===== config.mk =====
export PLATFORM = asap7
export DESIGN_NAME = seg7_scan_driver
export DESIGN_NICKNAME = d
export VERILOG_FILES = /design/src/rtl/seg7_pkg.sv /design/src/rtl/seg7_hex_decode.sv /design/src/rtl/seg7_scan_driver.sv
export SDC_FILE = /design/constraint.sdc
export NUM_CORES = 1
export LEC_CHECK = 0
export ABC_AREA = 1
export BUFFER_PORTS_ARGS = -buffer_cell BUFx2_ASAP7_75t_R
export CAP_MARGIN = 20
export CORE_MARGIN = 1
export CORE_UTILIZATION = 40
export CORNER = TC
export CTS_CLUSTER_SIZE = 8
export DETAILED_ROUTE_END_ITERATION = 16
export PLACE_DENSITY = 0.71
export SLEW_MARGIN = 20
export SYNTH_ARGS = -nofsm -noshare
export SYNTH_HDL_FRONTEND = slang
export SYNTH_SLANG_ARGS = --single-unit
export TNS_END_PERCENT = 5

===== constraint.sdc =====
# times in ps, capacitances in fF
create_clock -name i_clk -period 340 [get_ports i_clk]
set_input_delay 68 -clock i_clk [delete_from_list [all_inputs] [get_ports i_clk]]
set_output_delay 68 -clock i_clk [all_outputs]
set_load 2 [all_outputs]

===== src/rtl/seg7_pkg.sv =====
// Shared 7-segment constants, FSM state encoding and the hex-to-segment table.
package seg7_pkg;

  localparam logic [6:0] SEG_BLANK = 7'h7F;

  typedef logic [0:0] state_t;
  localparam state_t SHOW  = 1'b0;
  localparam state_t BLANK = 1'b1;

  // Active-low segments {g,f,e,d,c,b,a}.
  function automatic logic [6:0] hex_to_seg(input logic [3:0] nibble);
    logic [6:0] seg;
    unique case (nibble)
      4'h0: seg = 7'h40;
      4'h1: seg = 7'h79;
      4'h2: seg = 7'h24;
      4'h3: seg = 7'h30;
      4'h4: seg = 7'h19;
      4'h5: seg = 7'h12;
      4'h6: seg = 7'h02;
      4'h7: seg = 7'h78;
      4'h8: seg = 7'h00;
      4'h9: seg = 7'h10;
      4'hA: seg = 7'h08;
      4'hB: seg = 7'h03;
      4'hC: seg = 7'h46;
      4'hD: seg = 7'h21;
      4'hE: seg = 7'h06;
      4'hF: seg = 7'h0E;
    endcase
    return seg;
  endfunction

endpackage


===== src/rtl/seg7_hex_decode.sv =====
// Combinational nibble to active-low 7-segment decoder.
module seg7_hex_decode
  import seg7_pkg::*;
(
  input  logic [3:0] nibble_i,
  output logic [6:0] seg_o
);

  assign seg_o = hex_to_seg(nibble_i);

endmodule


===== src/rtl/seg7_scan_driver.sv =====
// Two-digit multiplexed hex driver with per-slot blanking and frame-synchronous value commit.
// Optional: define SEG7_LEADING_ZERO_BLANK_EN to blank a zero high digit.
module seg7_scan_driver
  import seg7_pkg::*;
#(
  parameter int unsigned CLK_HZ       = 50_000_000,
  parameter int unsigned SCAN_HZ      = 1000,
  parameter int unsigned BLANK_CYCLES = 64
) (
  input  logic       i_clk,
  input  logic       i_rst_n,
  input  logic       i_valid,
  input  logic [7:0] i_data,
  output logic [6:0] o_digitalTube,
  output logic       o_sel,
  output logic       o_pending
);

  localparam int unsigned SCAN_DIV = CLK_HZ / SCAN_HZ;
  localparam int unsigned CNT_W    = (SCAN_DIV > 1) ? $clog2(SCAN_DIV) : 1;
  localparam logic [CNT_W-1:0] CNT_LAST      = CNT_W'(SCAN_DIV - 1);
  localparam logic [CNT_W-1:0] CNT_SHOW_LAST = CNT_W'(SCAN_DIV - BLANK_CYCLES - 1);

  logic [CNT_W-1:0] cnt_q, cnt_d;
  state_t           state_q, state_d;
  logic             sel_q, sel_d;
  logic [7:0]       shadow_q, shadow_d;
  logic [7:0]       active_q, active_d;
  logic             pending_q, pending_d;
  logic [6:0]       seg_q, seg_d;

  logic       slot_end;
  logic       commit;
  logic [3:0] nibble;
  logic [6:0] dec_seg;

  assign nibble = sel_q ? active_q[7:4] : active_q[3:0];

  seg7_hex_decode u_hex_decode (
    .nibble_i (nibble),
    .seg_o    (dec_seg)
  );

  always_comb begin
    slot_end = (state_q == BLANK) && (cnt_q == CNT_LAST);
    // A new frame starts when the high-digit slot ends.
    commit   = slot_end && sel_q;

    cnt_d = (cnt_q == CNT_LAST) ? '0 : cnt_q + CNT_W'(1);

    state_d = state_q;
    if (state_q == SHOW && cnt_q == CNT_SHOW_LAST) begin
      state_d = BLANK;
    end else if (slot_end) begin
      state_d = SHOW;
    end

    sel_d = slot_end ? ~sel_q : sel_q;

    shadow_d = i_valid ? i_data : shadow_q;
    // shadow_d already carries a same-cycle load, giving the commit-cycle bypass.
    active_d = commit ? shadow_d : active_q;

    pending_d = pending_q;
    if (commit) begin
      pending_d = 1'b0;
    end else if (i_valid) begin
      pending_d = 1'b1;
    end

    seg_d = (state_q == SHOW) ? dec_seg : SEG_BLANK;
`ifdef SEG7_LEADING_ZERO_BLANK_EN
    if (sel_q && active_q[7:4] == 4'h0) begin
      seg_d = SEG_BLANK;
    end
`else
`endif
  end

  always_ff @(posedge i_clk or negedge i_rst_n) begin
    if (!i_rst_n) begin
      cnt_q     <= '0;
      state_q   <= SHOW;
      sel_q     <= 1'b0;
      shadow_q  <= 8'h00;
      active_q  <= 8'h00;
      pending_q <= 1'b0;
      seg_q     <= SEG_BLANK;
    end else begin
      cnt_q     <= cnt_d;
      state_q   <= state_d;
      sel_q     <= sel_d;
      shadow_q  <= shadow_d;
      active_q  <= active_d;
      pending_q <= pending_d;
      seg_q     <= seg_d;
    end
  end

  assign o_digitalTube = seg_q;
  assign o_sel         = sel_q;
  assign o_pending     = pending_q;

endmodule


===== asap7_excerpts/config.mk =====
# From asap7/config.mk (excerpt)
# The design's config.mk overrides what is set with ?=.
export DONT_USE_CELLS          = *x1p*_ASAP7* *xp*_ASAP7*
export DONT_USE_CELLS          += SDF* ICG*
export IO_PLACER_H             ?= M4
export IO_PLACER_V             ?= M5
export PLACE_DENSITY ?= 0.60
export MIN_ROUTING_LAYER       ?= M2
export MIN_CLK_ROUTING_LAYER   ?= M4
export MAX_ROUTING_LAYER       ?= M7

===== asap7_excerpts/tech.lef =====
# From asap7/lef/asap7_tech_1x_201209.lef (excerpt)
LAYER M2
  TYPE ROUTING ;
  DIRECTION HORIZONTAL ;
  WIDTH 0.018 ;
  PITCH 0.045 0.036 ;
END M2
LAYER M3
  TYPE ROUTING ;
  DIRECTION VERTICAL ;
  PITCH 0.036 ;
  WIDTH 0.018 ;
END M3
LAYER M4
  TYPE ROUTING ;
  DIRECTION HORIZONTAL ;
  PITCH 0.048 ;
  WIDTH 0.024 ;
END M4
LAYER M5
  TYPE ROUTING ;
  DIRECTION VERTICAL ;
  PITCH 0.048 ;
  WIDTH 0.024 ;
END M5
LAYER M6
  TYPE ROUTING ;
  DIRECTION HORIZONTAL ;
  PITCH 0.064 ;
  WIDTH 0.032 ;
END M6
LAYER M7
  TYPE ROUTING ;
  DIRECTION VERTICAL ;
  PITCH 0.064 ;
  WIDTH 0.032 ;
  TYPE ROUTING ;
  DIRECTION VERTICAL ;
END M7
# From asap7/lef/asap7sc7p5t_28_R_1x_220121a.lef (excerpt)
SITE asap7sc7p5t
  CLASS CORE ;
  SIZE 0.054 BY 0.270 ;
END asap7sc7p5t

===== asap7_excerpts/setRC.tcl =====
# From asap7/setRC.tcl (excerpt)
# Resistance in kohm and capacitance in fF, per um of wire. Final timing uses extracted values instead.
set_layer_rc -layer M2 -resistance 4.62311E-02 -capacitance 1.84542E-01
set_layer_rc -layer M3 -resistance 3.63251E-02 -capacitance 1.53955E-01
set_layer_rc -layer M4 -resistance 2.03083E-02 -capacitance 1.89434E-01
set_layer_rc -layer M5 -resistance 1.93005E-02 -capacitance 1.71593E-01
set_layer_rc -layer M6 -resistance 1.18619E-02 -capacitance 1.76146E-01
set_layer_rc -layer M7 -resistance 1.25311E-02 -capacitance 1.47030E-01
set_wire_rc -signal -resistance 3.23151E-02 -capacitance 1.73323E-01
set_wire_rc -clock -resistance 5.13971E-02 -capacitance 1.44549E-01

===== asap7_excerpts/cells.lib =====
/* Parts of the Liberty data used for synthesis and timing (excerpt, values as in the source). It
   holds, for a selection of cell families, the type with the most instances after synthesis. Some
   cells of the worst setup path after synthesis are included. Some of that path's arcs have their
   delay table, with only the index points near the path's slews and loads. Of an arc's conditions,
   only those that set its delay on the path are kept. Units and nominal conditions, the same in
   each file, are given once. Other cells, attributes and tables are omitted. */
/* asap7/lib/NLDM/asap7sc7p5t_INVBUF_RVT_TT_nldm_220122.lib.gz */
library (asap7sc7p5t_INVBUF_RVT_TT_nldm_211120) {
  delay_model : table_lookup;
  capacitive_load_unit (1,ff);
  leakage_power_unit : "1pW";
  time_unit : "1ps";
  voltage_unit : "1V";
  nom_temperature : 25;
  nom_voltage : 0.7;
  operating_conditions (PVT_0P7V_25C) {
    process : 1;
    temperature : 25;
    voltage : 0.7;
  }
  lu_table_template (delay_template_7x7_x1) {
    variable_1 : input_net_transition;
    variable_2 : total_output_net_capacitance;
  }
  cell (INVx1_ASAP7_75t_R) {
    area : 0.04374;
    leakage_power () {
      value : 51.1588;
    }
    pin (Y) {
      direction : output;
      function : "!A";
    }
    pin (A) {
      direction : input;
      capacitance : 0.619928;
      rise_capacitance : 0.619928;
      fall_capacitance : 0.619647;
    }
  }
  cell (INVx2_ASAP7_75t_R) {
    area : 0.05832;
    pin (Y) {
      direction : output;
      function : "!A";
      timing () {
        related_pin : "A";
        timing_sense : negative_unate;
        timing_type : combinational;
        cell_rise (delay_template_7x7_x1) {
          index_1 ("40, 80, 160");
          index_2 ("1.44, 2.88, 5.76");
          values ( \
            "14.8689, 20.0835, 27.8112", \
            "20.0249, 27.2426, 38.1003", \
            "27.0267, 36.9854, 52.263" \
          );
        }
      }
    }
    pin (A) {
      direction : input;
      capacitance : 1.19281;
      rise_capacitance : 1.19281;
      fall_capacitance : 1.19161;
    }
  }
}
/* asap7/lib/NLDM/asap7sc7p5t_OA_RVT_TT_nldm_211120.lib.gz */
library (asap7sc7p5t_OA_RVT_TT_nldm_211120) {
  lu_table_template (delay_template_7x7_x1) {
    variable_1 : input_net_transition;
    variable_2 : total_output_net_capacitance;
  }
  cell (OAI21x1_ASAP7_75t_R) {
    area : 0.11664;
    leakage_power () {
      value : 140.085;
    }
    pin (Y) {
      direction : output;
      function : "(!A1 * !A2) + (!B)";
      timing () {
        related_pin : "B";
        timing_sense : negative_unate;
        timing_type : combinational;
        when : "(!A1 * A2)";
        cell_fall (delay_template_7x7_x1) {
          index_1 ("10, 20, 40");
          index_2 ("2.88, 5.76, 11.52");
          values ( \
            "16.1018, 24.424, 40.7615", \
            "19.373, 27.5656, 44.0847", \
            "25.0625, 34.3845, 50.7779" \
          );
        }
      }
    }
    pin (A1) {
      direction : input;
      capacitance : 1.1124;
      rise_capacitance : 1.1124;
      fall_capacitance : 1.09705;
    }
    pin (A2) {
      direction : input;
      capacitance : 0.952497;
      rise_capacitance : 0.952497;
      fall_capacitance : 0.952422;
    }
    pin (B) {
      direction : input;
      capacitance : 1.25069;
      rise_capacitance : 1.24855;
      fall_capacitance : 1.25069;
    }
  }
}
/* asap7/lib/NLDM/asap7sc7p5t_SEQ_RVT_TT_nldm_220123.lib */
library (asap7sc7p5t_SEQ_RVT_TT_nldm_220123) {
  lu_table_template (delay_template_7x7) {
    variable_1 : input_net_transition;
    variable_2 : total_output_net_capacitance;
  }
  cell (DFFASRHQNx1_ASAP7_75t_R) {
    area : 0.37908;
    leakage_power () {
      value : 288.555;
    }
    pin (QN) {
      direction : output;
      function : "IQN";
      timing () {
        related_pin : "CLK";
        timing_sense : non_unate;
        timing_type : rising_edge;
        cell_fall (delay_template_7x7) {
          index_1 ("5, 10");
          index_2 ("0.72, 1.44, 2.88, 5.76");
          values ( \
            "52.3163, 58.133, 67.2161, 80.6453", \
            "54.0278, 59.8579, 68.9454, 82.3745" \
          );
        }
      }
    }
    pin (CLK) {
      direction : input;
      capacitance : 0.462899;
      rise_capacitance : 0.462899;
      fall_capacitance : 0.461096;
    }
    pin (D) {
      direction : input;
      capacitance : 0.561679;
      rise_capacitance : 0.561679;
      fall_capacitance : 0.558755;
    }
    pin (RESETN) {
      direction : input;
      capacitance : 0.73979;
      rise_capacitance : 0.73979;
      fall_capacitance : 0.737324;
    }
    pin (SETN) {
      direction : input;
      capacitance : 1.07945;
      rise_capacitance : 1.07724;
      fall_capacitance : 1.07945;
    }
    ff (IQN,IQNN) {
      clear : "!SETN";
      clocked_on : "CLK";
      next_state : "!D";
      preset : "!RESETN";
    }
  }
}
/* asap7/lib/NLDM/asap7sc7p5t_SIMPLE_RVT_TT_nldm_211120.lib.gz */
library (asap7sc7p5t_SIMPLE_RVT_TT_nldm_211120) {
  lu_table_template (delay_template_7x7_x1) {
    variable_1 : input_net_transition;
    variable_2 : total_output_net_capacitance;
  }
  cell (NAND2x1_ASAP7_75t_R) {
    area : 0.08748;
    leakage_power () {
      value : 91.2355;
    }
    pin (Y) {
      direction : output;
      function : "(!A) + (!B)";
    }
    pin (A) {
      direction : input;
      capacitance : 0.990183;
      rise_capacitance : 0.990183;
      fall_capacitance : 0.953971;
    }
    pin (B) {
      direction : input;
      capacitance : 0.990331;
      rise_capacitance : 0.988843;
      fall_capacitance : 0.990331;
    }
  }
  cell (NOR2x1_ASAP7_75t_R) {
    area : 0.08748;
    leakage_power () {
      value : 82.0628;
    }
    pin (Y) {
      direction : output;
      function : "(!A * !B)";
    }
    pin (A) {
      direction : input;
      capacitance : 1.00136;
      rise_capacitance : 0.963743;
      fall_capacitance : 1.00136;
    }
    pin (B) {
      direction : input;
      capacitance : 1.01718;
      rise_capacitance : 1.01718;
      fall_capacitance : 1.01471;
    }
  }
  cell (OR3x1_ASAP7_75t_R) {
    area : 0.08748;
    pin (Y) {
      direction : output;
      function : "(A) + (B) + (C)";
      timing () {
        related_pin : "A";
        timing_sense : positive_unate;
        timing_type : combinational;
        cell_fall (delay_template_7x7_x1) {
          index_1 ("20, 40");
          index_2 ("0.72, 1.44");
          values ( \
            "29.6559, 33.2429", \
            "35.1281, 38.7962" \
          );
        }
      }
    }
    pin (A) {
      direction : input;
      capacitance : 0.591509;
      rise_capacitance : 0.591509;
      fall_capacitance : 0.589412;
    }
    pin (B) {
      direction : input;
      capacitance : 0.553062;
      rise_capacitance : 0.541743;
      fall_capacitance : 0.553062;
    }
    pin (C) {
      direction : input;
      capacitance : 0.553348;
      rise_capacitance : 0.540973;
      fall_capacitance : 0.553348;
    }
  }
}

## The excerpt's cells in the synthesized netlist

Instances and area:

| cell | number | area (um2) |
|---|---|---|
| DFFASRHQNx1 | 42 | 15.921 |
| INVx1 | 32 | 1.400 |
| NOR2x1 | 28 | 2.449 |
| NAND2x1 | 27 | 2.362 |
| OAI21x1 | 16 | 1.866 |
| OR3x1 | 4 | 0.350 |
| INVx2 | 4 | 0.233 |
| other types (25) | 89 | 11.372 |
| all cells | 242 | 35.954 |

## Worst setup path after synthesis, arc by arc

OpenSTA, ideal clock, no wires.

| start of the path | value |
|---|---|
| path kind | reg-to-reg |
| launch clock arrival | 0.0 ps |

Arcs:

| cell | timing arc | transitions | input transition (ps) | fanout | output load (fF) | arc delay (ps) |
|---|---|---|---|---|---|---|
| DFFASRHQNx1 | CLK->QN | rise->fall | 0.0 | 1 | 2.34 | 62.1 |
| BUFx12f | A->Y | fall->fall | 34.3 | 9 | 10.33 | 27.8 |
| NAND2x2 | A->Y | fall->rise | 12.3 | 1 | 1.25 | 12.4 |
| OAI21x1 | B->Y | rise->fall | 14.3 | 8 | 7.93 | 32.0 |
| INVx2 | A->Y | fall->rise | 54.4 | 3 | 2.46 | 20.9 |
| NOR2x1 | B->Y | rise->fall | 24.1 | 2 | 1.58 | 16.3 |
| OR3x1 | A->Y | fall->fall | 30.0 | 1 | 1.29 | 35.3 |
| NAND3x1 | A->Y | fall->rise | 16.3 | 1 | 0.56 | 12.8 |

| end of the path | value |
|---|---|
| arrival | 219.6 ps |
| data required time | 312.0 ps |
| path slack | 92.4 ps |

==> impl_results.md <==
- CTS max path bufs: 2
- Antenna diodes: 0
- Postcts setup bufs: 0
- Simple logic cell fraction of the synthesized area: 32.0%
- Type of the worst setup path: flip-flop to output port
- Via count of the first global-routing pass: 1931
- Net Sw Frac: about 29%
- Reg power frac: 50.6%
- Critical Path RT: 272 ps
- Status: finished clean
- Synthesized area: between 30 and 40 um^2
- ANT nets after route: 0
- Die area: 132 um^2
- Resized Gates After CTS: 0
- 1st-pass router iterations: 4
- Tmin final: 319 ps
- Final hold slack: 31.2 ps
- Buffers on Ports: 19
- CTS Buf Count: 5
- Largest area contributor in the netlist: DFFASRHQNx1
- Grt total ovfl: 0
- Share of cells above drive strength 1: approximately a quarter
- Hold path startpoint: i_data[0]
- Yosys reg bits: 42
- Latest clock arrival within the worst-skew pair: between 50 and 60 ps
- Min-delay worst type: primary input to flip-flop
- Comb pwr share: under 10%
- Slowest stage delay, CP: between 60 and 70 ps
- Largest net degree at the start of global routing: 43
- Drc violations: 0
- Sw power: 59.4 uW
- FP Rows: 34
- Post-synthesis adder-cell area fraction: 0%
- Clk_skew: 5.50 ps
- Layout Nets: 316
- Max Slew Vio Count: 0
- Setup TNS: 0 ps
- Clk pwr share: 42.7%
- Synthesized instance count: 242
- Area contributors post-synth: DFFASRHQNx1, NOR2x1, NAND2x1
- Placer Congestion: 0.524
- Final hold vios: 0
- CP Cell Sequence: BUFx3 > INVx2 > BUFx2
- Nature of the critical path endpoint: output port
- Setup crit start: o_sel$_DFFE_PN0P_
- CP Max Fanout: 18
- RSZ-0062 raised after global routing: no
- Internal power: ~150 uW
- CTS tree: built
- Core area: about 87 um^2
- Power Density: 5020 mW/mm^2
- Ys flop type: DFFASRHQNx1
- Area Overhead vs Synth: 15.3%
- Drt wl/cell: 1.31 um
- Tcrit/Tclk final: 93.8%
- Mapped Avg Cell Area: between 0.1 and 0.15 um^2
- Vias per cell: 5.57
- Largest family of logic cells by synthesized area: simple AND/OR/NAND/NOR gates
- Die height: 11.5 um
- Max Cap Viol: 0
- Fillers: 480
- Hold Buf Count CTS: 0
- Critical R2R Launch: o_sel$_DFFE_PN0P_
- Worst slew pin tran: 220 ps
- Reg clk slew, reported paths: 39 ps
- Startpoint types: flip-flop
- Die width: 11.5 um
- Commonest cells in the synthesized netlist: DFFASRHQNx1, INVx1, NOR2x1, NAND2x1, OAI21x1
- Worst path slowest cell: DFFASRHQNx1
- Post-synth cell types: 32
- Tot Pwr: between 200 and 250 uW
- First-pass GRT wire length: between 800 and 900 um
- Peak VDD IR: approximately 1.7 mV
- Count leader, synth: DFFASRHQNx1
- Seq/Total Area, Yosys: 44.3%
- FMAX: roughly 3.1 GHz
- Share of the synthesized area in the top cell type: 44.3%
- Drt first-iter violations: 26
- Asr flop ratio synth: between 90% and 100%
- Via count: 2084
- GRT Util Overall: between 4 and 5%
- CP arrival: 251 ps
- CTS Root Cell: BUFx2
- Clock sink count: 42
- Endpoints failing setup: 0
- Routed WL: 490 um
- Final core occ: between 40% and 50%
- Compound-Gate Fraction of Synth Area: 12.8%
- Starting density of the core: 41.4%
- Slew headroom: 31.4%
- Area share of xor/xnor cells in the synthesized design: 4.46%
- H-tree level count: 2
- Leak: just over 30 nW
- Warnings from Yosys: 1
- IO Count: 20
- Dpl hpwl: 378 um
[final cells by class]
cell class | count | area (um^2) | share of cell area, %
inverter | 37 | 1.71 | 4.11
clock buffer | 7 | 0.773 | 1.86
tie | 42 | 1.84 | 4.43
timing repair buffer | 20 | 1.47 | 3.55
tap | 68 | 1.98 | 4.78
sequential | 42 | 15.9 | 38.4
clock inverter | 1 | 0.0729 | 0.176
multi-input combinational | 157 | 17.7 | 42.7
[metrics by stage]
| stage | setup slack (ps) | instances | instance area (um^2) |
|---|---|---|---|
| 2_1_floorplan | 92.4 | 283 | 37.7 |
| 3_3_place_gp | 62.4 | 366 | 40.6 |
| 3_5_place_dp | 58.4 | 366 | 40.6 |
| 4_1_cts | 20.2 | 374 | 41.5 |
| 5_1_grt | 9.73 | 374 | 41.5 |
| 6_report | 20.9 | 374 | 41.5 |
[worst max-delay path, delay by kind of cell (launching register included)]
kind	cells	cell delay, ps
buffers and inverters	3	130
DFF	1	61
[registers in the layout (all words and copies together), names as in the netlist]
| signal | cells |
|---|---|
| cnt_q | 16 |
| state_q | 1 |
| o_digitalTube | 7 |
| o_pending | 1 |
| o_sel | 1 |
| active_q | 8 |
| shadow_q | 8 |
[routing by layer]
metal  global-route usage [%]  vias to the layer above  wire length, um
M7                          0                        -                0
M1                          -                      842                -
M6                          0                        0                0
M5                       1.24                        0                8
M3                       8.91                       62              231
M4                       1.80                       10               33
M2                       11.6                     1170              216
[power by group through the flow]
stage	registers, mW	logic, mW	clock network, mW
after floorplan	0.109	0.00903	0
after global placement	0.109	0.0139	0
after detailed placement	0.109	0.0140	0
after CTS	0.105	0.0140	0.0905
after global routing	0.105	0.0151	0.0942
final	0.105	0.0141	0.0888
[final timing paths]
kind                                         endpoint  slack, ps  depth (start not counted)
setup reg to reg           o_digitalTube[3]$_DFF_PN1_         58                          8
setup / recovery                                o_sel         21                          3
hold reg to reg                    cnt_q[0]$_DFF_PN0_         52                          0
max in group asynchronous  o_digitalTube[4]$_DFF_PN1_        195                          1
hold / removal                  shadow_q[0]$_DFF_PN0_         31                          2
min in group asynchronous         cnt_q[12]$_DFF_PN0_         34                          1
[cells by family after synthesis]
logic type                Yosys count
and+or+nand+nor                   104
AOI/OAI and AO/OA                  43
DFF                                42
buffers and inverters              42
xor gates and xnor gates           10
other                               1
[cells in the final DEF, fill, tap and decap left out, drive strengths merged]
cell,instances
XOR2,9
DFFASRHQN,42
AOI22,1
XNOR2,1
NOR3,4
NAND2,34
NOR2,30
OAI22,2
OR3,4
INV,38
TIEHI,42
NAND3,13
BUF,27
AO21,13
OAI21,16
OR4,2
OR2,1
AOI21,3
OA21,8
AND2,10
AND4,2
AND3,4
(Power assumes the default switching activity.)
